[src/rtl/coram_mem_arbiter_if.sv]
// Bus between the CoRAM requesters, the arbiter and the single-port memory.
// The master side is the requester/memory environment; the slave side is the arbiter.
interface coram_mem_arbiter_if #(
    parameter int unsigned N_REQ = 4,
    parameter int unsigned W_A   = 7,
    parameter int unsigned W_D   = 32
);
    logic [N_REQ-1:0]     REQ;
    logic [N_REQ-1:0]     WE_IN;
    logic [N_REQ*W_A-1:0] ADDR_IN;
    logic [N_REQ*W_D-1:0] D_IN;
    logic [N_REQ-1:0]     ACK;
    logic [N_REQ-1:0]     RVALID;
    logic [W_D-1:0]       RDATA;
    logic [W_A-1:0]       MEM_ADDR;
    logic [W_D-1:0]       MEM_D;
    logic                 MEM_WE;
    logic [W_D-1:0]       MEM_Q;
    logic                 BUSY;

    modport master (
        output REQ, WE_IN, ADDR_IN, D_IN, MEM_Q,
        input  ACK, RVALID, RDATA, MEM_ADDR, MEM_D, MEM_WE, BUSY
    );

    modport slave (
        input  REQ, WE_IN, ADDR_IN, D_IN, MEM_Q,
        output ACK, RVALID, RDATA, MEM_ADDR, MEM_D, MEM_WE, BUSY
    );
endinterface

[src/rtl/coram_mem_arbiter.sv]
// Round-robin arbiter with bounded bursts in front of one single-port CoRAM memory.
// Grants are combinational; the memory port and read-return strobes are registered.
module coram_mem_arbiter #(
    parameter int unsigned N_REQ     = 4,
    parameter int unsigned W_A       = 7,
    parameter int unsigned W_D       = 32,
    parameter int unsigned MAX_BURST = 4
) (
    input logic                 CLK,
    input logic                 RST_N,
    coram_mem_arbiter_if.slave  bus
);
    localparam int unsigned W_O       = $clog2(N_REQ);
    localparam logic [3:0]  MAX_CNT   = 4'(MAX_BURST);

    typedef enum logic [0:0] {StIdle, StOwned} state_e;

    state_e           state_q, state_d;
    logic [W_O-1:0]   owner_q, owner_d;
    logic [W_O-1:0]   prio_q, prio_d;
    logic [3:0]       cnt_q, cnt_d;

    logic             gnt_valid;
    logic [W_O-1:0]   gnt_idx;
    logic             hold;
    logic             others;
    logic [W_O-1:0]   owner_next;
    int unsigned      start_idx;
    int unsigned      idx;
    logic [N_REQ-1:0] ack;

    logic             sel_we;
    logic [W_A-1:0]   sel_addr;
    logic [W_D-1:0]   sel_d;

    logic [W_A-1:0]   mem_addr_q;
    logic [W_D-1:0]   mem_d_q;
    logic             mem_we_q;
    logic [N_REQ-1:0] rd_pend_q;
    logic [N_REQ-1:0] rvalid_q;
    logic             busy_q;

    // Grant selection and arbiter next-state.
    always_comb begin
        state_d    = state_q;
        owner_d    = owner_q;
        prio_d     = prio_q;
        cnt_d      = cnt_q;
        gnt_valid  = 1'b0;
        gnt_idx    = '0;
        idx        = 0;
        owner_next = W_O'((int'(owner_q) + 1) % N_REQ);
        others     = |(bus.REQ & ~(N_REQ'(1) << owner_q));
        start_idx  = (state_q == StOwned) ? int'(owner_next) : int'(prio_q);

        // The owner keeps the port until its burst is spent, unless nobody else wants it.
        hold = (state_q == StOwned) && bus.REQ[owner_q] && ((cnt_q < MAX_CNT) || !others);

        if (hold) begin
            gnt_valid = 1'b1;
            gnt_idx   = owner_q;
        end else begin
            for (int k = 0; k < N_REQ; k++) begin
                idx = (start_idx + k) % N_REQ;
                if (!gnt_valid && bus.REQ[idx]) begin
                    gnt_valid = 1'b1;
                    gnt_idx   = W_O'(idx);
                end
            end
        end

        if (!gnt_valid) begin
            state_d = StIdle;
            cnt_d   = '0;
            if (state_q == StOwned) begin
                prio_d = owner_next;
            end
        end else if (hold) begin
            if (cnt_q < MAX_CNT) begin
                cnt_d = cnt_q + 4'd1;
            end
        end else begin
            state_d = StOwned;
            owner_d = gnt_idx;
            cnt_d   = 4'd1;
        end

        ack = gnt_valid ? (N_REQ'(1) << gnt_idx) : '0;
        if (!RST_N) begin
            ack = '0;
        end
    end

    // Mux the winning requester's access onto the memory port.
    always_comb begin
        sel_we   = bus.WE_IN[gnt_idx];
        sel_addr = bus.ADDR_IN[gnt_idx*W_A +: W_A];
        sel_d    = bus.D_IN[gnt_idx*W_D +: W_D];
    end

    // Arbiter state register.
    always_ff @(posedge CLK) begin
        if (!RST_N) begin
            state_q <= StIdle;
            owner_q <= '0;
            prio_q  <= '0;
            cnt_q   <= '0;
        end else begin
            state_q <= state_d;
            owner_q <= owner_d;
            prio_q  <= prio_d;
            cnt_q   <= cnt_d;
        end
    end

    // Memory port, read-return pipeline (address stage, then data stage) and busy flag.
    always_ff @(posedge CLK) begin
        if (!RST_N) begin
            mem_addr_q <= '0;
            mem_d_q    <= '0;
            mem_we_q   <= 1'b0;
            rd_pend_q  <= '0;
            rvalid_q   <= '0;
            busy_q     <= 1'b0;
        end else begin
            mem_we_q  <= gnt_valid & sel_we;
            rd_pend_q <= (gnt_valid && !sel_we) ? ack : '0;
            rvalid_q  <= rd_pend_q;
            busy_q    <= gnt_valid;
            if (gnt_valid) begin
                mem_addr_q <= sel_addr;
                mem_d_q    <= sel_d;
            end
        end
    end

    assign bus.ACK      = ack;
    assign bus.RVALID   = rvalid_q;
    assign bus.RDATA    = bus.MEM_Q;
    assign bus.MEM_ADDR = mem_addr_q;
    assign bus.MEM_D    = mem_d_q;
    assign bus.MEM_WE   = mem_we_q;
    assign bus.BUSY     = busy_q;
endmodule

[src/flat_wrapper.sv]
// flat-port wrapper written by rule: the top's interface ports become plain ports
module coram_mem_arbiter_flat 
#(
    parameter int unsigned N_REQ     = 4,
    parameter int unsigned W_A       = 7,
    parameter int unsigned W_D       = 32,
    parameter int unsigned MAX_BURST = 4
)
  (CLK, RST_N, bus_REQ, bus_WE_IN, bus_ADDR_IN, bus_D_IN, bus_MEM_Q, bus_ACK, bus_RVALID, bus_RDATA, bus_MEM_ADDR, bus_MEM_D, bus_MEM_WE, bus_BUSY);
  coram_mem_arbiter_if #(.N_REQ(N_REQ), .W_A(W_A), .W_D(W_D)) bus_i ();
  input logic CLK;
  input logic RST_N;
  input wire logic [$bits(bus_i.REQ)-1:0] bus_REQ;
  input wire logic [$bits(bus_i.WE_IN)-1:0] bus_WE_IN;
  input wire logic [$bits(bus_i.ADDR_IN)-1:0] bus_ADDR_IN;
  input wire logic [$bits(bus_i.D_IN)-1:0] bus_D_IN;
  input wire logic [$bits(bus_i.MEM_Q)-1:0] bus_MEM_Q;
  output wire logic [$bits(bus_i.ACK)-1:0] bus_ACK;
  output wire logic [$bits(bus_i.RVALID)-1:0] bus_RVALID;
  output wire logic [$bits(bus_i.RDATA)-1:0] bus_RDATA;
  output wire logic [$bits(bus_i.MEM_ADDR)-1:0] bus_MEM_ADDR;
  output wire logic [$bits(bus_i.MEM_D)-1:0] bus_MEM_D;
  output wire logic [$bits(bus_i.MEM_WE)-1:0] bus_MEM_WE;
  output wire logic [$bits(bus_i.BUSY)-1:0] bus_BUSY;
  assign bus_i.REQ = bus_REQ;
  assign bus_i.WE_IN = bus_WE_IN;
  assign bus_i.ADDR_IN = bus_ADDR_IN;
  assign bus_i.D_IN = bus_D_IN;
  assign bus_i.MEM_Q = bus_MEM_Q;
  assign bus_ACK = bus_i.ACK;
  assign bus_RVALID = bus_i.RVALID;
  assign bus_RDATA = bus_i.RDATA;
  assign bus_MEM_ADDR = bus_i.MEM_ADDR;
  assign bus_MEM_D = bus_i.MEM_D;
  assign bus_MEM_WE = bus_i.MEM_WE;
  assign bus_BUSY = bus_i.BUSY;
  coram_mem_arbiter #(.N_REQ(N_REQ), .W_A(W_A), .W_D(W_D), .MAX_BURST(MAX_BURST)) u_core (.CLK(CLK), .RST_N(RST_N), .bus(bus_i));
endmodule
[config.mk]
export PLATFORM = ihp-sg13g2
export DESIGN_NAME = coram_mem_arbiter_flat
export DESIGN_NICKNAME = d
export VERILOG_FILES = /design/src/rtl/coram_mem_arbiter_if.sv /design/src/rtl/coram_mem_arbiter.sv /design/src/flat_wrapper.sv
export SDC_FILE = /design/constraint.sdc
export NUM_CORES = 1
export LEC_CHECK = 0
export ABC_AREA = 1
export ABC_CLOCK_PERIOD_IN_PS = 1700
export BUFFER_PORTS_ARGS = -buffer_cell sg13g2_buf_1
export CORE_UTILIZATION = 42
export DETAILED_ROUTE_END_ITERATION = 7
export HOLD_SLACK_MARGIN = 0.02
export PLACE_DENSITY = 0.79
export SLEW_MARGIN = 25
export SYNTH_ARGS = -nofsm -noshare
export SYNTH_HDL_FRONTEND = slang
export SYNTH_SLANG_ARGS = --single-unit
export TNS_END_PERCENT = 1
[constraint.sdc]
create_clock -name CLK -period 1.7 [get_ports CLK]
set_input_delay 0.17 -clock CLK [delete_from_list [all_inputs] [get_ports CLK]]
set_output_delay 0.17 -clock CLK [all_outputs]
set_load 0.05 [all_outputs]
; Word-level counts from Yosys, hierarchy flattened
; Cells that the tools add are included.
[totals]
wordCells = 82
output_inout_bits = 81
in_bits = 198
ff_bits = 58
[op_classes]
muxes = 30
bitwise = 5
n_addsub = 5
n_reduce_logical = 18
shift = 4
n_eq_ne = 1
magnitude_cmp = 7
mul = 1
[op_table]
columns = cell, n
row1 = variable part select 128 x 8 -> 32 bit, 1
row2 = variable part select 28 x 6 -> 7 bit, 1
row3 = "less-than comparator 2 x 3 -> 1 bit, second input constant", 6
row4 = 2-to-1 mux 1 bit, 16
row5 = binary-select mux 1 bit (select 2 bit), 6
row6 = 2-to-1 mux 2 bit, 6
row7 = 2-to-1 mux 4 bit, 2
row8 = AND reduction 2 bit, 4
row9 = "left shift 1 x 2 -> 4 bit, first input constant", 2
row10 = logical AND 1 bit, 6
row11 = logical NOT 1 bit, 5
row12 = "multiplier 2 x 3 -> 5 bit, second input constant", 1
row13 = "adder 2 x 1 -> 2 bit, second input constant", 2
row14 = "adder 2 bit, second input constant", 2
row15 = "adder 4 x 1 -> 4 bit, second input constant", 1
row16 = AND 4 bit, 1
row17 = "less-than comparator 4 x 3 -> 1 bit, second input constant", 1
row18 = inverter 4 bit, 1
row19 = OR reduction 4 bit, 1
row20 = AND reduction 3 bit, 1
row21 = "inequality test 2 bit, second input constant", 1
row22 = inverter 1 bit, 2
row23 = AND 1 bit, 1
row24 = logical OR 1 bit, 1

; Logic depth before layout (Yosys ltp)
; Gate-level depths: netlist of the first run.
[depth]
depth_word = 25
depth_mapped = 22
depth_no_buf = 19

; Worst setup path before layout of the first run
; Ideal clock, no wire load.
[synth_path]
path_type = flip-flop to flip-flop
from = register u_core.owner_q[0]
to = register u_core.rd_pend_q[3]
path_stages_with_launch = 20
synth_period_minus_slack_ns = 1.898
path_buffers = 3
setup_ns = 0.121
t_arrival_ns = 1.778
required_ns = 1.579
slack_ns = -0.198
cell_sequence = dfrbpq_1 buf_8 nand2_2 inv_2 nor2_2 nand2_2 nand2_2 nor2_2 nor2_2 inv_1 nor2_1 nand2_1 nand2_1 nand3_1 nand2_2 buf_8 nand2_1 buf_4 nor2_1 nor2b_2
[synth_via]
elab_cells_between_ends = 50
cone_classes = add/sub (4) / shift (2) / mux (28) / bitwise (2) / reduce/logical (14)
[synth_rtl]
columns = item, line
row1 = start: declaration, coram_mem_arbiter.sv:19  ; logic [W_O-1:0] owner_q, owner_d;
row2 = start signal: assignment, coram_mem_arbiter.sv:110  ; owner_q <= owner_d;
row3 = adder 2 x 1 -> 2 bit, coram_mem_arbiter.sv:52  ; owner_next = W_O'((int'(owner_q) + 1) % N_REQ);
row4 = 2-to-1 mux 2 bit, coram_mem_arbiter.sv:54  ; start_idx = (state_q == StOwned) ? int'(owner_next) : int'(prio_q);
row5 = binary-select mux 1 bit (select 2 bit), coram_mem_arbiter.sv:65  ; if (!gnt_valid && bus.REQ[idx]) begin
row6 = 2-to-1 mux 1 bit (not written as such), coram_mem_arbiter.sv:65
row7 = 2-to-1 mux 1 bit, coram_mem_arbiter.sv:65
row8 = 2-to-1 mux 1 bit, coram_mem_arbiter.sv:59  ; if (hold) begin
row9 = logical NOT 1 bit, coram_mem_arbiter.sv:65
row10 = logical AND 1 bit, coram_mem_arbiter.sv:65
row11 = [6 not listed], -
row12 = logical NOT 1 bit, coram_mem_arbiter.sv:65
row13 = logical AND 1 bit, coram_mem_arbiter.sv:65
row14 = 2-to-1 mux 2 bit, coram_mem_arbiter.sv:65
row15 = 2-to-1 mux 2 bit, coram_mem_arbiter.sv:59
row16 = left shift 1 x 2 -> 4 bit, coram_mem_arbiter.sv:88  ; ack = gnt_valid ? (N_REQ'(1) << gnt_idx) : '0;
row17 = 2-to-1 mux 4 bit (*), coram_mem_arbiter.sv:88
row18 = 2-to-1 mux 4 bit (*), coram_mem_arbiter.sv:89  ; if (!RST_N) begin
row19 = named net bus_ACK[3], flat_wrapper.sv:18  ; output wire logic [$bits(bus_i.ACK)-1:0] bus_ACK;
row20 = end signal: assignment, coram_mem_arbiter.sv:127  ; rd_pend_q <= (gnt_valid && !sel_we) ? ack : '0;
row21 = end: declaration, coram_mem_arbiter.sv:39  ; logic [N_REQ-1:0] rd_pend_q;
; The timed path passes the listed nets; every way through them passes the cells marked *. The select of a mux whose other input is x is not followed.
; A chain may end at the register's enable or synchronous reset.

; Worst setup path in the final report of the first run
[layout_path]
from = register u_core.state_q
to = register u_core.rd_pend_q[3]
[layout_via]
elab_chain_len = 22
elab_cells_between_ends = 41
cone_classes = add/sub (3) / shift (1) / mux (26) / reduce/logical (11)
[layout_lines]
columns = item, line
row1 = start: declaration, coram_mem_arbiter.sv:18  ; state_e state_q, state_d;
row2 = start signal: assignment, coram_mem_arbiter.sv:104  ; state_q <= StIdle;
row3 = start signal: assignment, coram_mem_arbiter.sv:109  ; state_q <= state_d;
row4 = 2-to-1 mux 2 bit, coram_mem_arbiter.sv:54
row5 = binary-select mux 1 bit (select 2 bit), coram_mem_arbiter.sv:65
row6 = 2-to-1 mux 1 bit (not written as such), coram_mem_arbiter.sv:65
row7 = 2-to-1 mux 1 bit, coram_mem_arbiter.sv:65
row8 = 2-to-1 mux 1 bit, coram_mem_arbiter.sv:59
row9 = logical NOT 1 bit, coram_mem_arbiter.sv:65
row10 = logical AND 1 bit, coram_mem_arbiter.sv:65
row11 = 2-to-1 mux 1 bit, coram_mem_arbiter.sv:65
row12 = [6 not listed], -
row13 = logical AND 1 bit, coram_mem_arbiter.sv:65
row14 = 2-to-1 mux 2 bit, coram_mem_arbiter.sv:65
row15 = 2-to-1 mux 2 bit, coram_mem_arbiter.sv:59
row16 = binary-select mux 1 bit (select 2 bit), coram_mem_arbiter.sv:96  ; sel_we = bus.WE_IN[gnt_idx];
row17 = 2-to-1 mux 1 bit (not written as such), coram_mem_arbiter.sv:96
row18 = logical NOT 1 bit, coram_mem_arbiter.sv:127
row19 = logical AND 1 bit, coram_mem_arbiter.sv:127
row20 = AND reduction 2 bit (no line), -
; Several ways; a longest one is shown, not always the timed one. The select of a mux whose other input is x is not followed.

==> run summary, run 1 <==
number of distinct library cells after synthesis - 28
CP Launch Type - flip-flop
Total Power - 10.5 mW
clk root buf - buf_4
CP arrival - 2.41 ns
failing checks - max-fanout violations, negative setup slack
first-pass GRT wire length - 33.9 mm
share of cells above drive strength 1 - 0.156
Die ar. - 0.0288 sq mm
FF-to-FF Start - u_core.state_q$_SDFFE_PN0N_
Core Rows - 35
Synth top area share - 0.373
Core Box Area - 0.0177 sq mm
CP startpoint - u_core.state_q$_SDFFE_PN0N_
Leakage - 486 nW
first-pass iteration count of the detailed router - 5
status - complete, but fails checks
routability congestion estimate - 0.592
Avg Vias per Cell - 5.29
Tightest Pin Transition - 0.249 ns
CP max stage delay - 0.21 ns
max cap viols - 0
Routed Metal4 length - 1.25 mm
detailed router's first-iteration violation count - 251
maximum root-to-sink buffer count - 2
synthesized flop and latch total - 58
Slew HR - 0.901
predominant post-synthesis flop cell - dfrbpq_1
total track usage - 0.105
max layer used - Metal5
Worst setup endpoint - u_core.rd_pend_q[3]$_SDFF_PN0_
Worst path top cell family by delay - simple AND/OR/NAND/NOR gates
Placed Area - 0.00993 sq mm
Synth area leader - dfrbpq_1
cell area after layout - 0.0113 sq mm
Initial Util - 0.430
Tapcell Cnt - 0
Worst Skew - 0.00698 ns
nets@finish - 1172
Final Hold Viols - 0
Critical Setup Path Class - flip-flop to flip-flop
worst vdd ir - 8.90 mV
Yosys warnings - 1
Metal3 routed WL - 9.41 mm
Synth Cell Area - 0.00761 sq mm
HP Class - input port to flip-flop
Post-Syn Area per Cell - 12.7 sq um
Final Cycle Share - 1.30
synth cell count leaders - nand3_1, nand2_1, dfrbpq_1
via count - 5175
FF/Latch Area - 0.00284 sq mm
IO Port Bufs - 214
DR DRC count - 0
Clock transition at path regs - 0.03 ns
largest cells by area after synthesis - dfrbpq_1, nand3_1, nand2_1, a21oi_1, o21ai_1
Metal2 WL - 12.5 mm
max-fanout violation count - 1
FF-to-FF End - u_core.rd_pend_q[3]$_SDFF_PN0_
Bufs and invs on worst path - 11
clock sinks - 58
Crit Path Max Fanout - 5
unrepaired setup endpoints after global routing - yes
initial antenna violation count - 0
Period minus WS final - 2.20 ns
grt total ovfl - 0
f_max - 454 MHz
Num CTS Buffers - 17
worst r2r path cells - 23
I/O pins - 279
largest net degree at the start of global routing - 17
cells after synthesis - 599
Clock Latency Late Sink - 0.33 ns
Die H - 170 microns
Die Wd - 170 microns
per-cell routed wire length - 23.7 microns
number of cells on the critical path - 23
remaining antenna violation count after routing - 0
Area Overhead vs Synth - 47.8%
pre-CTS WS - -0.138 ns
CP required - 1.91 ns
vias in the first global route - 5096
final WL - 23.2 mm
Max Slew Vio Count - 0
H-tree level count - 4
area of the multi-input gates - 0.00386 sq mm
Seq/Total Area, Yosys - 0.373
cells along the critical path - buf_2, buf_2, nand2_2, nand2_2, nand2_1, nand3_1, nand3_1, buf_2, nand2_2, nand2_2, nand3_1, nand2_2, buf_8, nand2_2, buf_2, nor2_2, buf_1, buf_1, buf_1, buf_1, buf_1, buf_1, nor2b_2
CTS tree - built
Final Worst Setup Slack - -0.504 ns
most common cell in the netlist - nand3_1
power density over cell area - 937 mW/mm^2
Critical-path top delay cell - dfrbpq_2
Worst Setup End Kind - flip-flop
final setup fails - 52
antenna cell count - 0
slack of the worst reg-to-reg path - -0.50 ns
hpwl dp - 18.4 mm
filler instances - 935
state kept, by name, indices dropped and copies added (netlist names):
signal,count
u_core.bus.BUSY,1
u_core.bus.MEM_ADDR,7
u_core.bus.MEM_D,32
u_core.bus.MEM_WE,1
u_core.bus.RVALID,4
u_core.cnt_q,4
u_core.owner_q,2
u_core.prio_q,2
u_core.rd_pend_q,4
u_core.state_q,1
area by class of cell:
| class | count | area share |
|---|---|---|
| clock buffers | 17 | 0.0348 |
| clock inverters | 6 | 0.00290 |
| inverters | 34 | 0.0184 |
| multi-input cells | 432 | 0.343 |
| flip-flops and latches | 58 | 0.253 |
| tie cells | 58 | 0.0374 |
| repair buffers | 373 | 0.311 |
cell families after synthesis:
logic type	count (synthesis)	share of synthesized area
other	1	0.000953
xor gates and xnor gates	2	0.00381
and+or+nand+nor	325	0.362
AOI/OAI and AO/OA	105	0.126
DFF	58	0.373
buffers and inverters	108	0.134
power by group:
group	internal (mW)	total, mW	switching, mW
sequential	2.49	2.63	0.140
combinational	3.18	6.78	3.60
clock	0.718	1.13	0.416
total	6.39	10.5	4.15
what timing repair did:
item,CTS,global route
pin swaps,19,37
hold endpoints to repair,0,2
resized for setup,33,64
cloned,0,0
setup buffers,37,16
endpoints found under the setup margin,50,53
hold buffers,0,2
layer usage:
metal	track usage	up-vias
Metal1	-	2697
Metal4	0.00159	2
Metal2	0.275	2275
Metal3	0.157	201
Metal5	0	-
cell usage in the layout (no fill, tap or decap), types with 16 or more instances in the layout:
master / n
inv_1: 34
a21oi_1: 51
buf_1: 294
nor2b_1: 30
nand2_2: 24
buf_4: 16
o21ai_1: 50
nand2_1: 70
tiehi: 58
nand3_1: 123
buf_8: 44
nor2_2: 17
buf_2: 30
dfrbpq_1: 56
nor2_1: 46
metrics by stage:
stage | hold slack [ns] | utilization | TNS (ns) | std cells
2_1_floorplan | 0.241 | - | -0.298 | 656
4_1_cts | 0.0298 | 0.606 | -8.17 | 964
5_1_grt | 0.0316 | 0.635 | -21.58 | 978
3_5_place_dp | 0.246 | 0.561 | -4.11 | 906
3_3_place_gp | 0.244 | 0.561 | -1.54 | 906
6_report | 0.0539 | 0.635 | -15.14 | 978
how the worst min path moves through the flow:
stage,startpoint,endpoint,cells after the start
finish,bus_ADDR_IN[10],u_core.bus.MEM_ADDR[3]$_SDFFE_PN0P_,3
global route,bus_ADDR_IN[10],u_core.bus.MEM_ADDR[3]$_SDFFE_PN0P_,3
CTS,bus_D_IN[62],u_core.bus.MEM_D[30]$_SDFFE_PN0P_,3
detailed placement,u_core.rd_pend_q[2]$_SDFF_PN0_,u_core.bus.RVALID[2]$_SDFF_PN0_,2
global placement,u_core.rd_pend_q[3]$_SDFF_PN0_,u_core.bus.RVALID[3]$_SDFF_PN0_,2
floorplan,u_core.rd_pend_q[0]$_SDFF_PN0_,u_core.bus.RVALID[0]$_SDFF_PN0_,2
worst reg2reg max path, stage delays in order (launching register included):
cell and delay (ns):
dfrbpq_2 0.21, buf_2 0.09, buf_2 0.08, nand2_2 0.05, nand2_2 0.11, nand2_1 0.06
nand3_1 0.14, nand3_1 0.08, buf_2 0.10, nand2_2 0.06, nand2_2 0.04, nand3_1 0.15
nand2_2 0.11, buf_8 0.09, nand2_2 0.05, buf_2 0.09, nor2_2 0.08, buf_1 0.09
buf_1 0.06, buf_1 0.07, buf_1 0.06, buf_1 0.07, buf_1 0.07, nor2b_2 0.09
(Power assumes the default switching activity.)
==> inputs of run 2 (changes only) <==
--- a/config.mk
+++ b/config.mk
@@ -8,10 +8,11 @@
 export ABC_AREA = 1
 export ABC_CLOCK_PERIOD_IN_PS = 1700
 export BUFFER_PORTS_ARGS = -buffer_cell sg13g2_buf_1
-export CORE_UTILIZATION = 42
+export CORE_UTILIZATION = 43
+export CTS_BUF_LIST = sg13g2_buf_8
 export DETAILED_ROUTE_END_ITERATION = 7
 export HOLD_SLACK_MARGIN = 0.02
-export PLACE_DENSITY = 0.79
+export PLACE_DENSITY = 0.8
 export SLEW_MARGIN = 25
 export SYNTH_ARGS = -nofsm -noshare
 export SYNTH_HDL_FRONTEND = slang
==> run 2 against run 1 <==
The flow still finishes with violations (max-fanout violations, negative setup slack); die area decreased by 1.8%; hold slack improved by 0.11 ns; highest routed layer is now Metal4; largest cell class unchanged; sequential power about the same; combinational power decreased by 9.4%; clock skew decreased by 0.0037 ns; non-clock buffer count decreased by 16; sequential cell count unchanged; via count decreased by 4.7%; critical path depth decreased by 4; design area decreased by 3.0%; setup slack improved by 0.28 ns; first-iteration DRC count increased by 11%.
==> run summary, run 2 (synthesis gave the netlist of run 1 again) <==
status - complete, but fails checks
failing checks - max-fanout violations, negative setup slack
Hold Buf Count CTS - 0 (unchanged)
Tapcell Cnt - 0 (unchanged)
Routed Metal4 length - 983 microns (-21%)
maximum root-to-sink buffer count - 2 (unchanged)
Num CTS Buffers - 17 (unchanged)
Initial Util - 0.447 (+0.0174)
Metal2 WL - 12.0 mm (-4.0%)
f_max - 519 MHz (+14%)
hpwl dp - 18.2 mm (-1.0%)
CTS tree - built
Leakage - 439 nW (-9.7%)
first-pass GRT wire length - 32.7 mm (-3.4%)
final setup fails - 48 (-7.7%)
part of the power in registers - 0.264 (+0.014)
vias in the first global route - 4916 (-3.5%)
placed instance count - 909 (+0.33%)
largest net degree at the start of global routing - 17 (unchanged)
Avg Vias per Cell - 5.12 (-3.1%)
per-cell routed wire length - 23.0 microns (-3.0%)
CP arrival - 2.02 ns (-0.39 ns)
Period minus WS final - 1.93 ns (-0.279 ns)
grt total ovfl - 0 (unchanged)
Tightest Pin Transition - 0.255 ns (+0.00602 ns)
nets@finish - 1156 (-1.4%)
Gate power share - 0.619 (-0.024)
Final Cycle Share - 1.13 (-0.164)
share of cells above drive strength 1 - 0.141 (-0.0151)
hold slack - 0.165 ns (+0.111 ns)
Placed Area - 0.00996 sq mm (+0.29%)
Slew HR - 0.898 (-0.00240)
cell area after layout - 0.0109 sq mm (-3.0%)
power density over cell area - 909 mW/mm^2 (-3.1%)
Max Slew Vio Count - 0 (unchanged)
Metal3 routed WL - 9.11 mm (-3.2%)
I/O pins - 279 (unchanged)
Area Overhead vs Synth - 43.4%
max reg flops - 32 (unchanged)
CP required - 1.79 ns (-0.12 ns)
first-pass iteration count of the detailed router - 5 (unchanged)
clk root buf - buf_8
Crit Path Max Fanout - 8 (+3)
Core Rows - 34 (-2.9%)
DR DRC count - 0 (unchanged)
antenna cell count - 0 (unchanged)
Final Hold Viols - 0 (unchanged)
Total Power - 9.92 mW (-6.0%)
pre-CTS WS - -0.342 ns (-0.205 ns)
Die H - 168 microns (-0.93%)
clock sinks - 58 (unchanged)
most frequent cells in the layout - buf_1, nand3_1, nand2_1
switching pwr - 3.95 mW (-4.8%)
IO Port Bufs - 214 (unchanged)
Core Box Area - 0.0170 sq mm (-3.9%)
final WL - 22.1 mm (-4.6%)
Worst Skew - 0.00328 ns (-0.00370 ns)
HP Class - input port to flip-flop
initial antenna violation count - 0 (unchanged)
unrepaired setup endpoints after global routing - yes
Final Worst Setup Slack - -0.225 ns (+0.279 ns)
leading cell type in the layout, fill and taps excluded - buf_1
Critical Setup Path Class - flip-flop to flip-flop
detailed router's first-iteration violation count - 278 (+11%)
hold depth - 3 (unchanged)
remaining antenna violation count after routing - 0 (unchanged)
Die Wd - 168 microns (-0.93%)
max-fanout violation count - 1 (unchanged)
routability congestion estimate - 0.597 (+0.86%)
Internal - 5.97 mW (-6.7%)
CP Launch Type - flip-flop
total track usage - 0.103 (-0.00202)
H-tree level count - 4 (unchanged)
max cap viols - 0 (unchanged)
worst vdd ir - 17.4 mV (+96%)
via count - 4930 (-4.7%)
Clk network pwr share - 0.116 (+0.008)
worst r2r path cells - 19 (-17%)
Switching Share - 0.398 (+0.00478)
Clock Latency Late Sink - 0.22 ns (-0.11 ns)
Die ar. - 0.0282 sq mm (-1.8%)
Worst Setup End Kind - flip-flop
Layout Cells excl Fill - 962 (-1.6%)
Clock transition at path regs - 0.03 ns (about the same)
run 2: metrics by stage:
| step | util | setup TNS [ns] |
|---|---|---|
| after global placement | 0.584 | -0.845 |
| after floorplan | - | -0.298 |
| after global routing | 0.641 | -12.87 |
| after CTS | 0.633 | -5.02 |
| after detailed placement | 0.585 | -6.93 |
| final | 0.641 | -6.97 |
run 2: routing by layer:
| metal | share of wire | up-vias | global-route usage |
|---|---|---|---|
| Metal5 | 0 | - | 0 |
| Metal4 | 0.044 | 0 | 0.00258 |
| Metal3 | 0.41 | 179 | 0.155 |
| Metal2 | 0.54 | 2095 | 0.268 |
| Metal1 | - | 2656 | - |
run 2: final cells by class:
type | instances | area (sq um)
Multi-Input combinational cell | 432 | 3840
Sequential cell | 58 | 2840
Clock buffer | 17 | 401
Tie cell | 58 | 421
Timing Repair Buffer | 357 | 3180
Fill cell | 977 | 6110
Inverter | 34 | 200
Clock inverter | 6 | 32.7
run 2: path summary, 6_finish.rpt:
| check | start | endpoint | slack [ns] |
|---|---|---|---|
| setup / recovery | u_core.owner_q[0]$_SDFFE_PN0P_ | u_core.rd_pend_q[3]$_SDFF_PN0_ | -0.23 |
| hold / removal | bus_D_IN[21] | u_core.bus.MEM_D[21]$_SDFFE_PN0P_ | 0.17 |
| setup reg to reg | u_core.owner_q[0]$_SDFFE_PN0P_ | u_core.rd_pend_q[3]$_SDFF_PN0_ | -0.23 |
| hold reg to reg | u_core.rd_pend_q[0]$_SDFF_PN0_ | u_core.bus.RVALID[0]$_SDFF_PN0_ | 0.25 |
run 2: what timing repair did:
item | CTS | global route
gates resized for setup | 45 | 22
pin swaps | 19 | 12
setup endpoints to repair | 48 | 51
setup buffers | 25 | 5
run 2: worst max-delay path, cell delays in order (launching register included):
cell and delay (ns):
dfrbpq_2 0.20, nand2_2 0.06, inv_2 0.03, nor2_2 0.12, nand3_1 0.17, nand3_1 0.07, nand3_1 0.15, nand2_1 0.08
nand2_2 0.05, nand3_1 0.07, nand2_2 0.09, buf_1 0.08, buf_1 0.06, buf_2 0.08, buf_4 0.09, nand3_1 0.05
nand2_2 0.07, nor2_2 0.10, nand2_2 0.10, nor2b_2 0.06
run 2: power by group through the flow:
stage	registers (mW)	logic, mW	clock network [mW]
floorplan	3.17	3.36	0
global placement	2.63	5.33	0
detailed placement	2.64	5.43	0
CTS	2.63	5.94	1.18
global route	2.66	6.69	1.24
finish	2.62	6.14	1.15
==> inputs of run 3 (changes only) <==
--- a/config.mk
+++ b/config.mk
@@ -13,6 +13,7 @@
 export DETAILED_ROUTE_END_ITERATION = 7
 export HOLD_SLACK_MARGIN = 0.02
 export PLACE_DENSITY = 0.8
+export SKIP_CTS_REPAIR_TIMING = 1
 export SLEW_MARGIN = 25
 export SYNTH_ARGS = -nofsm -noshare
 export SYNTH_HDL_FRONTEND = slang
==> run 3 against run 2 <==
The flow still finishes with violations (max-fanout violations, negative setup slack); clock power about the same; sequential cell count unchanged; fmax down 2.8%; sequential power about the same; global-route usage down 0.25 points; critical path type is now flip-flop to primary output.
==> run summary, run 3 (synthesis gave the netlist of run 1 again) <==
status - complete, but fails checks
failing checks - max-fanout violations, negative setup slack
Period minus WS final - 1.98 ns (+0.0556 ns)
grt total ovfl - 0 (unchanged)
Core Rows - 34 (unchanged)
f_max - 505 MHz (-2.8%)
CP most frequent cell - nand2_2
slack of the worst reg-to-reg path - -0.24 ns (about the same)
per-cell routed wire length - 23.0 microns (+0.32%)
CP required - 1.53 ns (-0.26 ns)
setup TNS - -7.87 ns (-0.898 ns)
largest net degree at the start of global routing - 17 (unchanged)
CP max stage delay - 0.20 ns (about the same)
total track usage - 0.101 (-0.00253)
Total Power - 9.72 mW (-2.0%)
Leakage - 445 nW (+1.5%)
FF/Latch Area - 0.00284 sq mm (unchanged)
I/O pins - 279 (unchanged)
vias in the first global route - 4822 (-1.9%)
Final Hold Viols - 0 (unchanged)
Die Wd - 168 microns (unchanged)
via count - 4906 (-0.49%)
Num CTS Buffers - 17 (unchanged)
clock sinks - 58 (unchanged)
cells along the critical path - nand2_2, inv_2, nor2_2, nand3_1, buf_2, nand2_2, nand2_1, nand2_2, nand2_1, nand3_1, nand3_1, nand2_2, buf_8, nand2_2, buf_8, nor2_2, buf_8
Critical Setup Path Class - flip-flop to primary output
first-pass GRT wire length - 31.9 mm (-2.5%)
Tapcell Cnt - 0 (unchanged)
Critical-path top delay cell - dfrbpq_2
Initial Util - 0.447 (unchanged)
H-tree level count - 4 (unchanged)
Final Worst Setup Slack - -0.281 ns (-0.0556 ns)
max-fanout violation count - 1 (unchanged)
clk root buf - buf_8
Placed Area - 0.00996 sq mm (unchanged)
routability congestion estimate - 0.597 (unchanged)
Slew HR - 0.899 (about the same)
first-pass iteration count of the detailed router - 4 (-1)
Avg Vias per Cell - 5.17 (+0.88%)
Die ar. - 0.0282 sq mm (unchanged)
cell area after layout - 0.0107 sq mm (-1.6%)
max reg flops - 32 (unchanged)
initial antenna violation count - 0 (unchanged)
filler instances - 991 (+1.4%)
Area Overhead vs Synth - 41.1%
CP arrival - 1.81 ns (-0.21 ns)
max cap viols - 0 (unchanged)
Core Box Area - 0.0170 sq mm (unchanged)
power density over cell area - 904 mW/mm^2 (-0.46%)
Clock Latency Late Sink - 0.22 ns (about the same)
hpwl dp - 18.2 mm (unchanged)
HP Class - input port to flip-flop
Bufs and invs on worst path - 5 (unchanged)
hold slack - 0.166 ns (+0.000425 ns)
nets@finish - 1143 (-1.1%)
placed instance count - 909 (unchanged)
FF-to-FF End - u_core.bus.MEM_ADDR[2]$_SDFFE_PN0P_
Crit Path Max Fanout - 6 (-2)
share of cells above drive strength 1 - 0.138 (-0.00333)
Layout Cells excl Fill - 949 (-1.4%)
CP startpoint - u_core.state_q$_SDFFE_PN0N_
unrepaired setup endpoints after global routing - yes
post-route core utilization - 0.631 (-0.0101)
number of cells on the critical path - 17 (-2)
antenna cell count - 0 (unchanged)
area of the multi-input gates - 0.00384 sq mm (unchanged)
remaining antenna violation count after routing - 0 (unchanged)
Worst Skew - 0.00290 ns (-0.000380 ns)
final WL - 21.9 mm (-1.0%)
Clock transition at path regs - 0.03 ns (about the same)
detailed router's first-iteration violation count - 270 (-2.9%)
most frequent cells in the layout - buf_1, nand3_1, nand2_1
Worst Setup End Kind - primary output
Die H - 168 microns (unchanged)
IO Port Bufs - 214 (unchanged)
Worst setup endpoint - bus_ACK[3]
maximum root-to-sink buffer count - 2 (unchanged)
DR DRC count - 0 (unchanged)
worst vdd ir - 14.3 mV (-18%)
CTS tree - built
Final Cycle Share - 1.17 (+0.0327)
FF-to-FF Start - u_core.state_q$_SDFFE_PN0N_
leading cell type in the layout, fill and taps excluded - buf_1
final setup fails - 49 (+2.1%)
pre-CTS WS - -0.342 ns (unchanged)
Worst path top cell family by delay - simple AND/OR/NAND/NOR gates
worst r2r path cells - 20 (+1)
Tightest Pin Transition - 0.253 ns (-0.00189 ns)
Max Slew Vio Count - 0 (unchanged)
CP Launch Type - flip-flop
-- run 3: worst register-to-register path: stages (launching register included) --
cell and delay, ns:
dfrbpq_2 0.20, nand2_2 0.06, inv_2 0.03, nor2_2 0.13, nand3_1 0.13, buf_2 0.11
nand2_2 0.05, nand2_1 0.07, nand2_2 0.04, nand2_1 0.06, nand3_1 0.06, nand3_1 0.13
nand2_2 0.08, buf_8 0.09, buf_1 0.12, buf_4 0.15, buf_8 0.08, nand3_1 0.07
nand3_1 0.06, nor2b_1 0.04, nor2_1 0.06
-- run 3: area by class of cell --
class / instances / share of cell area
timing repair buffer: 344 / 0.280
inverter: 34 / 0.0186
sequential: 58 / 0.265
clock buffer: 17 / 0.0373
clock inverter: 6 / 0.00304
tie: 58 / 0.0392
multi-input combinational: 432 / 0.358
-- run 3: metal layers --
| metal | GRT usage | vias up | part of all wire | routed length [microns] |
|---|---|---|---|---|
| Metal1 | - | 2633 | - | - |
| Metal2 | 0.259 | 2117 | 0.54 | 11900 |
| Metal3 | 0.154 | 156 | 0.41 | 9050 |
| Metal4 | 0.00258 | 0 | 0.042 | 925 |
| Metal5 | 0 | - | 0 | 0 |
-- run 3: worst min path at each step --
stage,start,depth (start not counted),slack (ns),to
2_1_floorplan,u_core.rd_pend_q[0]$_SDFF_PN0_,2,0.24,u_core.bus.RVALID[0]$_SDFF_PN0_
3_3_place_gp,u_core.rd_pend_q[2]$_SDFF_PN0_,2,0.24,u_core.bus.RVALID[2]$_SDFF_PN0_
3_5_place_dp,u_core.rd_pend_q[0]$_SDFF_PN0_,2,0.25,u_core.bus.RVALID[0]$_SDFF_PN0_
4_1_cts,bus_D_IN[62],3,0.15,u_core.bus.MEM_D[30]$_SDFFE_PN0P_
5_1_grt,bus_D_IN[14],3,0.16,u_core.bus.MEM_D[14]$_SDFFE_PN0P_
6_report,bus_D_IN[21],3,0.17,u_core.bus.MEM_D[21]$_SDFFE_PN0P_
-- run 3: power by group --
group,internal (mW),switching [mW]
logic,2.56,3.37
registers,2.49,0.130
clock network,0.736,0.419
